## src/rtl/ram_arbiter_if.sv

```systemverilog
// ram_arbiter_if -- bus between two RAM requesters, the arbiter and a 32x8
// synchronous-read RAM.
//   Req0/Req1, Addr0/Addr1, Wren0/Wren1, Wdata0/Wdata1 : requester side requests
//   Gnt0/Gnt1, Rdata, Rvalid0/Rvalid1                  : arbiter responses
//   Ram_Addr, Ram_Wren, Ram_Wdata                      : arbiter -> RAM
//   Ram_Rdata                                          : RAM -> arbiter (1-cycle latency)
// Modport slave is the arbiter's view, master is the environment's view.
interface ram_arbiter_if;
  logic       Req0;
  logic       Req1;
  logic [4:0] Addr0;
  logic [4:0] Addr1;
  logic       Wren0;
  logic       Wren1;
  logic [7:0] Wdata0;
  logic [7:0] Wdata1;
  logic [7:0] Ram_Rdata;
  logic       Gnt0;
  logic       Gnt1;
  logic [4:0] Ram_Addr;
  logic       Ram_Wren;
  logic [7:0] Ram_Wdata;
  logic [7:0] Rdata;
  logic       Rvalid0;
  logic       Rvalid1;

  modport slave (
    input  Req0, Req1, Addr0, Addr1, Wren0, Wren1, Wdata0, Wdata1, Ram_Rdata,
    output Gnt0, Gnt1, Ram_Addr, Ram_Wren, Ram_Wdata, Rdata, Rvalid0, Rvalid1
  );

  modport master (
    output Req0, Req1, Addr0, Addr1, Wren0, Wren1, Wdata0, Wdata1, Ram_Rdata,
    input  Gnt0, Gnt1, Ram_Addr, Ram_Wren, Ram_Wdata, Rdata, Rvalid0, Rvalid1
  );
endinterface

```

## src/rtl/ram_arbiter.sv

```systemverilog
// ram_arbiter -- two-requester arbiter in front of a 32x8 synchronous-read RAM.
// Grants are Moore outputs of an IDLE/G0/G1 FSM. Ties from IDLE go to the
// requester that was not granted most recently; an owner keeps the RAM for at
// most MAX_HOLD consecutive cycles while the other requester waits.
// Ports:
//   Clock  : sole clock, posedge
//   Resetn : synchronous reset, active HIGH (asserted = 1)
//   bus    : ram_arbiter_if.slave (requests, grants, RAM port, read returns)
module ram_arbiter #(
  parameter int MAX_HOLD = 8
) (
  input  logic          Clock,
  input  logic          Resetn,
  ram_arbiter_if.slave  bus
);

  localparam int HOLD_W = (MAX_HOLD > 1) ? $clog2(MAX_HOLD) : 1;
  localparam logic [HOLD_W-1:0] HOLD_LAST = HOLD_W'(MAX_HOLD - 1);

  typedef enum logic [1:0] {
    IDLE = 2'd0,
    G0   = 2'd1,
    G1   = 2'd2
  } state_t;

  state_t              state_r;
  state_t              state_nxt_s;
  logic                last_r;      // 1 = requester 1 was granted most recently
  logic [HOLD_W-1:0]   hold_r;
  logic                gnt0_r;
  logic                gnt1_r;
  logic                rvalid0_r;
  logic                rvalid1_r;
  logic                hold_max_s;
  logic                access0_s;
  logic                access1_s;
  logic [4:0]          ram_addr_s;
  logic [7:0]          ram_wdata_s;
  logic                ram_wren_s;

  assign hold_max_s = (hold_r == HOLD_LAST);
  assign access0_s  = gnt0_r & bus.Req0;
  assign access1_s  = gnt1_r & bus.Req1;

  // Next-state selection for the grant FSM.
  always_comb begin
    state_nxt_s = state_r;
    case (state_r)
      IDLE: begin
        if (bus.Req0 && bus.Req1) begin
          state_nxt_s = last_r ? G0 : G1;
        end else if (bus.Req0) begin
          state_nxt_s = G0;
        end else if (bus.Req1) begin
          state_nxt_s = G1;
        end else begin
          state_nxt_s = IDLE;
        end
      end
      G0: begin
        // The waiting requester takes over when the owner lets go or its
        // hold budget is spent.
        if (bus.Req1 && (!bus.Req0 || hold_max_s)) begin
          state_nxt_s = G1;
        end else if (bus.Req0) begin
          state_nxt_s = G0;
        end else begin
          state_nxt_s = IDLE;
        end
      end
      G1: begin
        if (bus.Req0 && (!bus.Req1 || hold_max_s)) begin
          state_nxt_s = G0;
        end else if (bus.Req1) begin
          state_nxt_s = G1;
        end else begin
          state_nxt_s = IDLE;
        end
      end
      default: begin
        state_nxt_s = IDLE;
      end
    endcase
  end

  // FSM state, grant outputs, fairness/hold bookkeeping and read-valid pulses.
  always_ff @(posedge Clock) begin
    if (Resetn) begin
      state_r   <= IDLE;
      gnt0_r    <= 1'b0;
      gnt1_r    <= 1'b0;
      last_r    <= 1'b1;
      hold_r    <= {HOLD_W{1'b0}};
      rvalid0_r <= 1'b0;
      rvalid1_r <= 1'b0;
    end else begin
      state_r <= state_nxt_s;
      gnt0_r  <= (state_nxt_s == G0);
      gnt1_r  <= (state_nxt_s == G1);

      if (state_nxt_s != state_r) begin
        hold_r <= {HOLD_W{1'b0}};
      end else if (!hold_max_s) begin
        hold_r <= hold_r + HOLD_W'(1);
      end else begin
        hold_r <= hold_r;
      end

      if ((state_nxt_s == G0) && (state_r != G0)) begin
        last_r <= 1'b0;
      end else if ((state_nxt_s == G1) && (state_r != G1)) begin
        last_r <= 1'b1;
      end else begin
        last_r <= last_r;
      end

      // RAM data for a read appears one cycle later, so the valid is too.
      rvalid0_r <= access0_s & ~bus.Wren0;
      rvalid1_r <= access1_s & ~bus.Wren1;
    end
  end

  // RAM port mux: owner's request passes straight through, otherwise all zero.
  always_comb begin
    ram_addr_s  = 5'd0;
    ram_wdata_s = 8'd0;
    ram_wren_s  = 1'b0;
    if (access0_s) begin
      ram_addr_s  = bus.Addr0;
      ram_wdata_s = bus.Wdata0;
      ram_wren_s  = bus.Wren0;
    end else if (access1_s) begin
      ram_addr_s  = bus.Addr1;
      ram_wdata_s = bus.Wdata1;
      ram_wren_s  = bus.Wren1;
    end else begin
      ram_addr_s  = 5'd0;
      ram_wdata_s = 8'd0;
      ram_wren_s  = 1'b0;
    end
  end

  assign bus.Gnt0      = gnt0_r;
  assign bus.Gnt1      = gnt1_r;
  assign bus.Ram_Addr  = ram_addr_s;
  assign bus.Ram_Wdata = ram_wdata_s;
  assign bus.Ram_Wren  = ram_wren_s;
  assign bus.Rdata     = bus.Ram_Rdata;
  assign bus.Rvalid0   = rvalid0_r;
  assign bus.Rvalid1   = rvalid1_r;

endmodule
```

## src/flat_wrapper.sv

```systemverilog
// flat-port wrapper written by rule: the top's interface ports become plain ports
module ram_arbiter_flat 
#(
  parameter int MAX_HOLD = 8
)
  (Clock, Resetn, bus_Req0, bus_Req1, bus_Addr0, bus_Addr1, bus_Wren0, bus_Wren1, bus_Wdata0, bus_Wdata1, bus_Ram_Rdata, bus_Gnt0, bus_Gnt1, bus_Ram_Addr, bus_Ram_Wren, bus_Ram_Wdata, bus_Rdata, bus_Rvalid0, bus_Rvalid1);
  ram_arbiter_if bus_i ();
  input  logic Clock;
  input  logic Resetn;
  input wire logic [$bits(bus_i.Req0)-1:0] bus_Req0;
  input wire logic [$bits(bus_i.Req1)-1:0] bus_Req1;
  input wire logic [$bits(bus_i.Addr0)-1:0] bus_Addr0;
  input wire logic [$bits(bus_i.Addr1)-1:0] bus_Addr1;
  input wire logic [$bits(bus_i.Wren0)-1:0] bus_Wren0;
  input wire logic [$bits(bus_i.Wren1)-1:0] bus_Wren1;
  input wire logic [$bits(bus_i.Wdata0)-1:0] bus_Wdata0;
  input wire logic [$bits(bus_i.Wdata1)-1:0] bus_Wdata1;
  input wire logic [$bits(bus_i.Ram_Rdata)-1:0] bus_Ram_Rdata;
  output wire logic [$bits(bus_i.Gnt0)-1:0] bus_Gnt0;
  output wire logic [$bits(bus_i.Gnt1)-1:0] bus_Gnt1;
  output wire logic [$bits(bus_i.Ram_Addr)-1:0] bus_Ram_Addr;
  output wire logic [$bits(bus_i.Ram_Wren)-1:0] bus_Ram_Wren;
  output wire logic [$bits(bus_i.Ram_Wdata)-1:0] bus_Ram_Wdata;
  output wire logic [$bits(bus_i.Rdata)-1:0] bus_Rdata;
  output wire logic [$bits(bus_i.Rvalid0)-1:0] bus_Rvalid0;
  output wire logic [$bits(bus_i.Rvalid1)-1:0] bus_Rvalid1;
  assign bus_i.Req0 = bus_Req0;
  assign bus_i.Req1 = bus_Req1;
  assign bus_i.Addr0 = bus_Addr0;
  assign bus_i.Addr1 = bus_Addr1;
  assign bus_i.Wren0 = bus_Wren0;
  assign bus_i.Wren1 = bus_Wren1;
  assign bus_i.Wdata0 = bus_Wdata0;
  assign bus_i.Wdata1 = bus_Wdata1;
  assign bus_i.Ram_Rdata = bus_Ram_Rdata;
  assign bus_Gnt0 = bus_i.Gnt0;
  assign bus_Gnt1 = bus_i.Gnt1;
  assign bus_Ram_Addr = bus_i.Ram_Addr;
  assign bus_Ram_Wren = bus_i.Ram_Wren;
  assign bus_Ram_Wdata = bus_i.Ram_Wdata;
  assign bus_Rdata = bus_i.Rdata;
  assign bus_Rvalid0 = bus_i.Rvalid0;
  assign bus_Rvalid1 = bus_i.Rvalid1;
  ram_arbiter #(.MAX_HOLD(MAX_HOLD)) u_core (.Clock(Clock), .Resetn(Resetn), .bus(bus_i));
endmodule
```

## config.mk

```make
export PLATFORM = asap7
export DESIGN_NAME = ram_arbiter_flat
export DESIGN_NICKNAME = d
export VERILOG_FILES = /design/src/rtl/ram_arbiter_if.sv /design/src/rtl/ram_arbiter.sv /design/src/flat_wrapper.sv
export SDC_FILE = /design/constraint.sdc
export NUM_CORES = 1
export LEC_CHECK = 0
export ABC_AREA = 1
export BUFFER_PORTS_ARGS = -buffer_cell BUFx2_ASAP7_75t_R
export CAP_MARGIN = 25
export CORE_UTILIZATION = 44
export CORNER = BC
export CTS_CLUSTER_SIZE = 14
export DETAILED_ROUTE_END_ITERATION = 8
export GPL_TIMING_DRIVEN = 0
export PLACE_DENSITY_LB_ADDON = 0.15
export SLEW_MARGIN = 20
export SYNTH_ARGS = -nofsm -noshare
export SYNTH_HDL_FRONTEND = slang
export SYNTH_SLANG_ARGS = --single-unit
```

## constraint.sdc

```tcl
# times in ps, capacitances in fF
create_clock -name Clock -period 330 [get_ports Clock]
set_clock_uncertainty 20 [all_clocks]
set_input_delay 49.5 -clock Clock [delete_from_list [all_inputs] [get_ports Clock]]
set_output_delay 49.5 -clock Clock [all_outputs]
set_load 2 [all_outputs]
```

Yosys cells after proc, flatten, opt, wreduce, memory -nomap -nowiden. Index checks and enable logic that the tools add are counted.

Flip-flop bits (word level): 10. Input port bits: 40. Output and inout port bits: 26. Logic and storage cells: 50.

$add $sub $neg: 1. Equal/unequal tests: 8. Muxes and demuxes: 16. Bitwise operators: 6. Reduce and logical (&&, ||, !) cells: 12.

Operators with widths (number): $mux W8 (2); $mux W2 (6); $mux W5 (2); $pmux W2 S3 (1); $logic_and A1 B1 Y1 (5); $mux W1 (5); $and A1 B1 Y1 (4); $eq A2 B1 Y1 const B (2); $eq A2 B2 Y1 const B (2); $add A3 B1 Y3 const B (1); $eq A3 B3 Y1 const B (1); $logic_not A1 Y1 (2); $logic_not A2 Y1 (1); $logic_or A1 B1 Y1 (2); $ne A2 B1 Y1 const B (1); $ne A2 B2 Y1 (1); $ne A2 B2 Y1 const B (1); $not A1 Y1 (2); $reduce_bool A2 Y1 (1); $reduce_or A2 Y1 (1).

Longest topological paths before layout. Gate-level depths: netlist of run 1.

Word-level depth: 9. Gate-level depth with buffers: 9. Depth with buffers taken out: 8.

Worst setup path before layout of run 1. OpenSTA, ideal clock, no wires.

Path type: input-to-output. Start: in bus_Req0. End: out bus_Ram_Addr[1]. Arrival: 138.1 ps. Data required time: 260.5 ps. Path slack: 122.4 ps. Stages: 5. Buffers on the path: 2. Path through: BUFx6f -> INVx2 -> OA21x2 -> BUFx2 -> AO32x1.

Cells in the longest elaborated chain, start to end: 2.

Ends and longest elaborated chain: from (decl) (RTL line flat_wrapper.sv:10) `input wire logic [$bits(bus_i.Req0)-1:0] bus_Req0;`; $and A1 B1 Y1 (RTL line ram_arbiter.sv:42) `assign access0_s = gnt0_r & bus.Req0;`; $mux W5 (RTL line ram_arbiter.sv:128) `if (access0_s) begin`; to (decl) (RTL line flat_wrapper.sv:21) `output wire logic [$bits(bus_i.Ram_Addr)-1:0] bus_Ram_Addr;`.

Every way passes these cells.

==> flow_metrics.py, run 1 <==
metrics = {
    "setup_path": {
        "path_cells": "INVx2 -> BUFx6f -> BUFx2 -> AO32x1 -> BUFx2",
        "path_buf_inv": 4,
        "path_delay_family": "buffers and inverters",
        "cp.required_ps": 261,
        "critPathMostFrequentCell": "BUFx2",
        "crit_fanout": 10,
        "cp.arrival_ps": 183,
        "criticalPathCategory": "reg -> out",
        "cp-start-kind": "register",
        "worstSetupEndpointType": "output port",
        "max_stage_delay_ps": 59,
        "crit_path_top_delay_cell": "DFFHQNx1",
    },
    "power_and_ir_drop": {
        "ir_drop_uv": 3260,
        "power_frac_clock_pct": 18.6,
        "power_frac_seq_pct": 33.9,
        "switchingPower_mw": 0.0468,
        "p_int_mw": 0.0828,
        "power_frac_comb_pct": 47.5,
        "p_sw_share_pct": 36.1,
        "p_leak_nw": 9.10,
        "power_density_mw_per_mm2": 8170,
    },
    "place": {
        "dp_slack_ps": 86.3,
        "gp_congestion": 0.497,
        "dpl_cell_area_sq_um": 15.6,
        "hpwl_um": 251,
        "dpl.cell_count": 184,
        "portBuffers": 56,
    },
    "timing": {
        "hold_viol_final": 0,
        "drv_slew": 0,
        "finalCritPeriodShare_pct": 76.4,
        "fin_tns_setup_ps": 0,
        "tightest_slew_ps": 57.9,
        "setup_viol": 0,
        "clock.fmax_ghz": 3.97,
        "max_slew_margin_pct": 81.9,
        "rsz0062_at_grt": "no",
        "fin_crit_ps": 252,
        "setup_ws_ps": 77.9,
    },
    "grt": {
        "grt_pass1_vias": 1047,
        "grt_overflow": 0,
        "track_usage_pct": 7.57,
        "grt_max_degree": 11,
        "grt_first_pass_wirelength_um": 478,
    },
    "synthesis": {
        "yosysSeqAreaShare_pct": 22.1,
        "synthTopCellsByArea": "DFFHQNx1, AO32x1, AOI21x1, OAI21x1, BUFx2",
        "yosysTopAreaCell": "DFFHQNx1",
        "synth_top_area_share_pct": 22.1,
        "synth_seq_cells": 8,
        "syn_area_sq_um": 10.6,
        "yosys_warnings": 1,
        "synth_nets": 134,
        "synth_cell_types": 21,
        "syn_area_per_cell_sq_um": 0.112,
        "syn_inst": 94,
    },
    "final_layout": {
        "antenna_cells": 0,
        "layout.cells.non_filler": 187,
        "stdcell_area_sq_um": 15.9,
        "nets": 195,
        "drive_above_1_share_pct": 56.2,
        "fillers": 129,
        "utilization_pct": 71.1,
        "syn_to_final_growth_pct": 50.1,
    },
    "detailed_routing": {
        "vias": 1113,
        "drc": 0,
        "antenna_left": 0,
        "drtPass1Iterations": 3,
        "detail_route.vias_per_cell": 5.95,
        "avgRoutedWirePerCell_um": 1.60,
        "drt_first_iter_violations": 13,
        "wirelength_um": 299,
    },
    "floorplanning": {
        "die_height_um": 6.90,
        "fp-row-count": 17,
        "die_area_sq_um": 47.6,
        "ios": 66,
        "start_util_pct": 47.4,
        "core-area_sq_um": 22.3,
        "die_w_um": 6.90,
    },
    "clock_tree": {
        "cts_buffer_depth": 2,
        "cts_tree": "built",
        "cts_made_buffers": 3,
        "cts_setup_buffers": 0,
        "htreeDepth": 1,
        "cts_hold_buffers": 0,
        "clk_pin_slew_ps": 11,
        "cts_resized": 0,
        "clk_latency_ps": 27,
        "root_buffer": "BUFx2",
        "cts.sinks": 8,
    },
    "min_path": {
        "min_path_type": "in -> reg",
    },
    "outcome": {
        "status": "completed",
    },
    "job": {
        "drv_cap": 0,
    },
}
==> placed cells by master (no fill, tap or decap), types with 2 or more instances in the layout <==
cell type and n:
OA21x2 2, AO32x1 14, BUFx6f 3, INVx2 4, DFFHQNx1 8, NOR3x1 3
AND2x2 2, OAI21x1 7, NAND2x1 3, INVx1 12, AOI21x1 8, NOR2x1 6
AO21x1 4, BUFx2 70
==> per-layer routing <==
layer	wire, um	up-vias	global-route usage, %
M6	0	0	0
M3	120	103	13.2
M5	12	0	1.93
M4	41	19	4.12
M1	-	439	-
M7	0	-	0
M2	124	552	17.9
==> layout make-up <==
type	instances	area (sq um)	share of cell area (%)
sequential	8	2.33	14.7
timing repair buffer	56	4.08	25.7
inverter	17	0.875	5.51
buffer	14	1.24	7.81
multi-input combinational	55	6.12	38.6
clock buffer	3	0.219	1.38
tap	34	0.991	6.25
==> synthesized netlist by cell type <==
library cell,n
DFFHQNx1,8
INVx1,12
AO32x1,14
NOR3x1,3
XOR2x2,1
AND2x2,2
OA21x2,2
AND4x1,1
BUFx6f,3
BUFx2,11
NOR2x1,6
AO21x1,4
AOI21x1,8
AO21x2,1
AND3x1,1
NAND2x2,1
OAI21x1,7
NAND2x1,3
INVx6,1
INVx2,4
NOR2x2,1
==> power by group through the flow <==
stage                     clock network [mW]  logic, mW  registers (mW)
final                                 0.0241     0.0616          0.0439
after CTS                             0.0241     0.0617          0.0439
after global placement                     0     0.0605          0.0448
after floorplan                            0     0.0434          0.0446
after detailed placement                   0     0.0613          0.0449
after global routing                  0.0254     0.0641          0.0439
==> kinds of logic (layout without fill, tap and decap cells) <==
kind of cell           Yosys count  count (layout)  share of synthesized area [%]
AO/OA/AOI/OAI                   36              36                           38.2
buffers and inverters           31              90                           20.0
AND/OR/NAND/NOR                 18              18                           18.2
flip-flops                       8               8                           22.1
XOR/XNOR                         1               1                           1.52
==> registers in the layout, indices dropped and copies added (netlist names) <==
name,count
u_core.hold_r,3
u_core.bus.Rvalid0,1
u_core.bus.Rvalid1,1
u_core.bus.Gnt1,1
u_core.last_r,1
u_core.state_r,1
==> worst reg2reg max path: cells and delay by family, from the launching register on <==
family / cells / stage delay, ps
and+or+nand+nor: 2 / 24
AOI/OAI and AO/OA: 3 / 50
DFF: 1 / 59
buffers and inverters: 3 / 41
==> worst paths after layout <==
path | startpoint | depth (start not counted) | slack [ps] | endpoint
setup / recovery | u_core.state_r[0] | 5 | 78 | bus_Ram_Wdata[2]
hold / removal | Resetn | 2 | 12 | u_core.bus.Gnt1
setup reg to reg | u_core.state_r[0] | 8 | 125 | u_core.hold_r[1]
hold reg to reg | u_core.last_r | 2 | 34 | u_core.last_r
==> stage by stage <==
stage                     hold slack, ps  total power [mW]
final                               11.7             0.130
after global routing                10.7             0.133
after CTS                           11.4             0.130
after detailed placement            33.4             0.106
after global placement              32.8             0.105
after floorplan                     25.9            0.0880
(Power assumes the default switching activity.)
==> run 2, diff against run 1 <==
--- a/config.mk
+++ b/config.mk
@@ -8,7 +8,7 @@
 export ABC_AREA = 1
 export BUFFER_PORTS_ARGS = -buffer_cell BUFx2_ASAP7_75t_R
 export CAP_MARGIN = 25
-export CORE_UTILIZATION = 44
+export CORE_UTILIZATION = 37
 export CORNER = BC
 export CTS_CLUSTER_SIZE = 14
 export DETAILED_ROUTE_END_ITERATION = 8
==> constraint.sdc (replaced) <==
# times in ps, capacitances in fF
create_clock -name Clock -period 230 [get_ports Clock]
set_clock_uncertainty 20 [all_clocks]
set_input_delay 34.5 -clock Clock [delete_from_list [all_inputs] [get_ports Clock]]
set_output_delay 34.5 -clock Clock [all_outputs]
set_load 2 [all_outputs]
==> run 2 against run 1 <==
  * Global-route usage decreased by 1.3 points
  * Critical path depth unchanged
  * Clock-buffer cell count unchanged
  * Die area rose by 13%
  * Non-clock buffer count grew 3
  * Critical path type unchanged
  * Highest routed layer unchanged
==> flow_metrics.py, run 2 (synthesized netlist as in run 1, its figures left out) <==
metrics = {
    "outcome": {
        "status": "completed",
    },
    "timing": {
        "fin_tns_setup_ps": 0,
        "fin_hold_ws_ps": 2.65,
        "max_slew_margin_pct": 89.8,
        "hold_viol_final": 0,
        "tightest_slew_ps": 32.8,
        "finalCritPeriodShare_pct": 96.4,
        "setup_viol": 0,
        "fin_crit_ps": 222,
        "rsz0062_at_grt": "no",
        "clock.fmax_ghz": 4.51,
        "drv_slew": 0,
    },
    "detailed_routing": {
        "wl_m2_um": 88,
        "drt_first_iter_violations": 2,
        "vias": 1063,
        "wirelength_um": 268,
        "dr_wl_m4_um": 31,
        "drtPass1Iterations": 2,
        "wl_m3_um": 111,
        "avgRoutedWirePerCell_um": 1.38,
        "drc": 0,
        "antenna_left": 0,
        "detail_route.vias_per_cell": 5.48,
    },
    "setup_path": {
        "worstSetupEndpointType": "output port",
        "cp.required_ps": 176,
        "rrSetupSlack_ps": 43,
        "crit_fanout": 10,
        "criticalPathCategory": "reg -> out",
        "cp-start-kind": "register",
        "reg2reg_to": "u_core.hold_r[0]",
        "r2r-start": "u_core.state_r[0]",
        "cp.arrival_ps": 167,
        "worstRegToRegCells": 8,
    },
    "power_and_ir_drop": {
        "ir_drop_uv": 6090,
        "p_sw_share_pct": 35.4,
        "p_leak_nw": 9.45,
        "p_int_mw": 0.121,
        "power_density_mw_per_mm2": 11500,
        "power_frac_clock_pct": 18.4,
        "switchingPower_mw": 0.0664,
        "power_frac_comb_pct": 48.2,
        "power_frac_seq_pct": 33.4,
    },
    "final_layout": {
        "largest_reg_flops": 3,
        "layout.cells.non_filler": 194,
        "largest-register": "u_core.hold_r",
        "drive_above_1_share_pct": 57.7,
        "stdcell_area_sq_um": 16.3,
        "syn_to_final_growth_pct": 53.8,
        "final_common_cell": "BUFx2",
        "utilization_pct": 59.9,
        "antenna_cells": 0,
        "layout_common_cells": "BUFx2, AO32x1, INVx1",
        "fillers": 164,
        "nets": 198,
    },
    "place": {
        "gp_congestion": 0.523,
        "dpl.cell_count": 188,
        "hpwl_um": 238,
        "portBuffers": 56,
        "dpl_cell_area_sq_um": 15.8,
    },
    "clock_tree": {
        "clk_pin_slew_ps": 11,
        "htreeDepth": 1,
        "cts_buffer_depth": 2,
        "root_buffer": "BUFx2",
        "cts.sinks": 8,
        "cts_tree": "built",
        "cts_made_buffers": 3,
        "clk_latency_ps": 27,
    },
    "grt": {
        "grt_pass1_vias": 1078,
        "track_usage_pct": 6.28,
        "grt_first_pass_wirelength_um": 430,
        "grt_overflow": 0,
        "grt_max_degree": 15,
    },
    "floorplanning": {
        "start_util_pct": 38.9,
        "die_height_um": 7.34,
        "die_area_sq_um": 53.9,
        "die_w_um": 7.34,
        "core-area_sq_um": 27.1,
        "ios": 66,
        "fp-row-count": 19,
    },
    "min_path": {
        "hold_end": "u_core.bus.Rvalid1",
        "min_path_cells": 3,
        "min_path_type": "in -> reg",
        "hp-start": "bus_Wren1",
    },
    "job": {
        "drv_cap": 0,
    },
}
## run 2: changes by cell type in the layout (fill, tap and decap cells not counted)
cell      delta
DFFHQNx1     -1
DFFHQNx2     +1
BUFx3        +3
## run 2: worst max-delay path: stages (launching register included)
cell and delay (ps):
DFFHQNx2 50, INVx2 12, BUFx6f 16, BUFx2 22, AO32x1 22, BUFx2 16
## run 2: worst max-delay path by stage
stage / start / end / slack, ps / cells after the start
after floorplan: u_core.state_r[0] / u_core.hold_r[0] / 40 / 8
after global placement: bus_Req1 / bus_Ram_Wdata[4] / 17 / 7
after detailed placement: bus_Req1 / bus_Ram_Wdata[4] / 17 / 7
after CTS: u_core.state_r[0] / bus_Ram_Wdata[4] / 1 / 5
after global routing: u_core.state_r[0] / bus_Ram_Wdata[4] / 3 / 5
final: u_core.state_r[0] / bus_Ram_Wdata[2] / 8 / 5
## run 2: area by class of cell
cell class,count,area [sq um],area share (%)
Buffer,13,1.17,7.17
Clock buffer,3,0.219,1.35
Inverter,17,0.875,5.38
Multi-Input combinational cell,55,6.12,37.7
Sequential cell,8,2.35,14.4
Tap cell,38,1.11,6.82
Timing Repair Buffer,60,4.42,27.2
## run 2: per-layer routing
layer	vias to the layer above	GRT usage (%)	share of wire [%]
M3	82	11.1	41
M2	493	11.8	33
M5	0	5.60	13
M6	0	0	0
M4	43	2.74	12
M7	-	0	0
M1	445	-	-
## run 2: power groups by stage
stage                     combinational, mW  sequential, mW  clock, mW
after CTS                            0.0875          0.0634     0.0348
final                                0.0903          0.0626     0.0344
after global routing                 0.0944          0.0629     0.0365
after global placement               0.0867          0.0646          0
after floorplan                      0.0622          0.0640          0
after detailed placement             0.0875          0.0646          0
## run 2: metrics by stage
step / power [mW] / setup WS (ps)
final: 0.187 / 8.23
after global routing: 0.194 / 2.55
after CTS: 0.186 / 1.49
after detailed placement: 0.152 / 17.1
after global placement: 0.151 / 17.3
after floorplan: 0.126 / 39.5
## run 2: what timing repair did
action / CTS / global route
pin swaps: 0 / 0
setup buffers: 0 / 3
setup endpoints to repair: 10 / 8
hold buffers: 1 / 0
resized for setup: 1 / 0
hold endpoints to repair: 1 / 0
==> run 3, diff against run 2 <==
--- a/config.mk
+++ b/config.mk
@@ -8,7 +8,7 @@
 export ABC_AREA = 1
 export BUFFER_PORTS_ARGS = -buffer_cell BUFx2_ASAP7_75t_R
 export CAP_MARGIN = 25
-export CORE_UTILIZATION = 37
+export CORE_UTILIZATION = 41
 export CORNER = BC
 export CTS_CLUSTER_SIZE = 14
 export DETAILED_ROUTE_END_ITERATION = 8
==> constraint.sdc (replaced) <==
# times in ps, capacitances in fF
create_clock -name Clock -period 250 [get_ports Clock]
set_clock_uncertainty 20 [all_clocks]
set_input_delay 37.5 -clock Clock [delete_from_list [all_inputs] [get_ports Clock]]
set_output_delay 37.5 -clock Clock [all_outputs]
set_load 2 [all_outputs]
==> run 3 against run 2 <==
  * Clock-buffer cell count stayed put
  * Total power is 9.1% lower
  * Via count is 0.19% higher
  * Core utilization rose by 5.6 points
  * First-iteration DRC count rose to 20 times the previous value
  * Die area down 7.1%
  * Register-to-register slack better by 9 ps
  * Critical path type unchanged
  * Critical endpoint is now bus_Ram_Wdata[1]
  * Highest routed layer unchanged
==> flow_metrics.py, run 3 (synthesized netlist as in run 1, its figures left out) <==
metrics = {
    "place": {
        "dp_slack_ps": 32.2,
        "dpl.cell_count": 186,
        "portBuffers": 56,
        "gp_congestion": 0.516,
        "dpl_cell_area_sq_um": 15.7,
        "hpwl_um": 254,
    },
    "detailed_routing": {
        "antenna_left": 0,
        "avgRoutedWirePerCell_um": 1.47,
        "drtPass1Iterations": 3,
        "detail_route.vias_per_cell": 5.61,
        "wl_m2_um": 83,
        "dr_wl_m4_um": 20,
        "wl_m3_um": 138,
        "vias": 1065,
        "drt_first_iter_violations": 39,
        "wirelength_um": 279,
        "drc": 0,
    },
    "final_layout": {
        "multi_input_area_sq_um": 6.12,
        "drive_above_1_share_pct": 56.5,
        "nets": 196,
        "stdcell_area_sq_um": 16.0,
        "largest-register": "u_core.hold_r",
        "layout_common_cells": "BUFx2, AO32x1, INVx1",
        "largest_reg_flops": 3,
        "fillers": 154,
        "seq_area_sq_um": 2.33,
        "antenna_cells": 0,
        "final_common_cell": "BUFx2",
        "syn_to_final_growth_pct": 51.3,
        "layout.cells.non_filler": 190,
    },
    "timing": {
        "fin_tns_setup_ps": 0,
        "drv_slew": 0,
        "fin_crit_ps": 236,
        "setup_ws_ps": 13.7,
        "setup_viol": 0,
        "hold_viol_final": 0,
        "clock.fmax_ghz": 4.23,
        "rsz0062_at_grt": "no",
        "finalCritPeriodShare_pct": 94.5,
        "max_slew_margin_pct": 82.7,
        "tightest_slew_ps": 55.4,
    },
    "grt": {
        "grt_max_degree": 11,
        "grt_overflow": 0,
        "track_usage_pct": 7.10,
        "grt_pass1_vias": 1133,
        "grt_first_pass_wirelength_um": 459,
    },
    "min_path": {
        "min_path_cells": 3,
        "min_path_type": "in -> reg",
    },
    "setup_path": {
        "cp-start-kind": "register",
        "path_buf_inv": 4,
        "path_cells": "INVx2 -> BUFx6f -> BUFx2 -> AO32x1 -> BUFx2",
        "crit_path_top_delay_cell": "DFFHQNx1",
        "crit_cells": 5,
        "cp.arrival_ps": 179,
        "worstSetupEndpointType": "output port",
        "crit_fanout": 10,
        "criticalPathCategory": "reg -> out",
        "critPathMostFrequentCell": "BUFx2",
        "worstRegToRegCells": 8,
        "path_delay_family": "buffers and inverters",
        "cp.required_ps": 193,
        "max_stage_delay_ps": 59,
    },
    "floorplanning": {
        "ios": 66,
        "start_util_pct": 43.3,
        "die_w_um": 7.08,
        "die_area_sq_um": 50.1,
        "die_height_um": 7.08,
        "fp-row-count": 18,
        "core-area_sq_um": 24.4,
    },
    "power_and_ir_drop": {
        "switchingPower_mw": 0.0608,
        "ir_drop_uv": 4610,
        "power_frac_comb_pct": 47.4,
        "power_frac_clock_pct": 18.5,
        "power_frac_seq_pct": 34.0,
        "power_density_mw_per_mm2": 10600,
        "p_sw_share_pct": 35.7,
        "p_int_mw": 0.109,
        "total_power_mw": 0.170,
        "p_leak_nw": 9.14,
    },
    "clock_tree": {
        "clk_pin_slew_ps": 11,
        "htreeDepth": 1,
        "cts_buffer_depth": 2,
        "cts_resized": 0,
        "cts_tree": "built",
        "cts.sinks": 8,
        "cts_made_buffers": 3,
        "root_buffer": "BUFx2",
        "clk_latency_ps": 27,
    },
    "outcome": {
        "status": "completed",
    },
    "job": {
        "drv_cap": 0,
    },
}
[run 3: path summary, 6_finish.rpt]
| check | start | end | slack, ps |
|---|---|---|---|
| hold reg to reg | u_core.last_r | u_core.last_r | 35 |
| setup / recovery | u_core.state_r[0] | bus_Ram_Wdata[1] | 14 |
| hold / removal | bus_Wren1 | u_core.bus.Rvalid1 | 5 |
| setup reg to reg | u_core.state_r[0] | u_core.hold_r[1] | 52 |
[run 3: layout make-up]
type,count,area share [%]
Multi-Input combinational cell,55,38.3
Timing Repair Buffer,57,26.0
Sequential cell,8,14.6
Buffer,14,7.75
Tap cell,36,6.56
Inverter,17,5.47
Clock buffer,3,1.37
[run 3: repair_timing]
| action | 4_1_cts | 5_1_grt |
|---|---|---|
| hold endpoints to repair | 1 | 0 |
| hold buffers | 1 | 0 |
| setup buffers | 0 | 0 |
[run 3: power groups by stage]
| stage | logic [mW] | clock network, mW | registers (mW) |
|---|---|---|---|
| after detailed placement | 0.0808 | 0 | 0.0593 |
| after global placement | 0.0799 | 0 | 0.0593 |
| final | 0.0808 | 0.0316 | 0.0580 |
| after floorplan | 0.0572 | 0 | 0.0589 |
| after CTS | 0.0812 | 0.0324 | 0.0580 |
| after global routing | 0.0844 | 0.0341 | 0.0582 |
[run 3: layer usage]
layer	global-route usage (%)	share of wire (%)	up-vias
M6	0	0	0
M3	14.6	49	77
M5	4.95	13	0
M2	12.2	30	497
M4	3.09	7.2	50
M1	-	-	441
M7	0	0	-
[run 3: worst min-delay path, cell delays in order]
cell,delay (ps)
BUFx2,10
INVx1,4
AND3x1,11
[run 3: through the flow]
stage | hold slack (ps) | utilization [%]
3_5_place_dp | 29.3 | 64.3
2_1_floorplan | 13.9 | -
4_1_cts | 4.84 | 65.5
6_report | 5.42 | 65.5
3_3_place_gp | 29.1 | 64.3
5_1_grt | 4.61 | 65.5
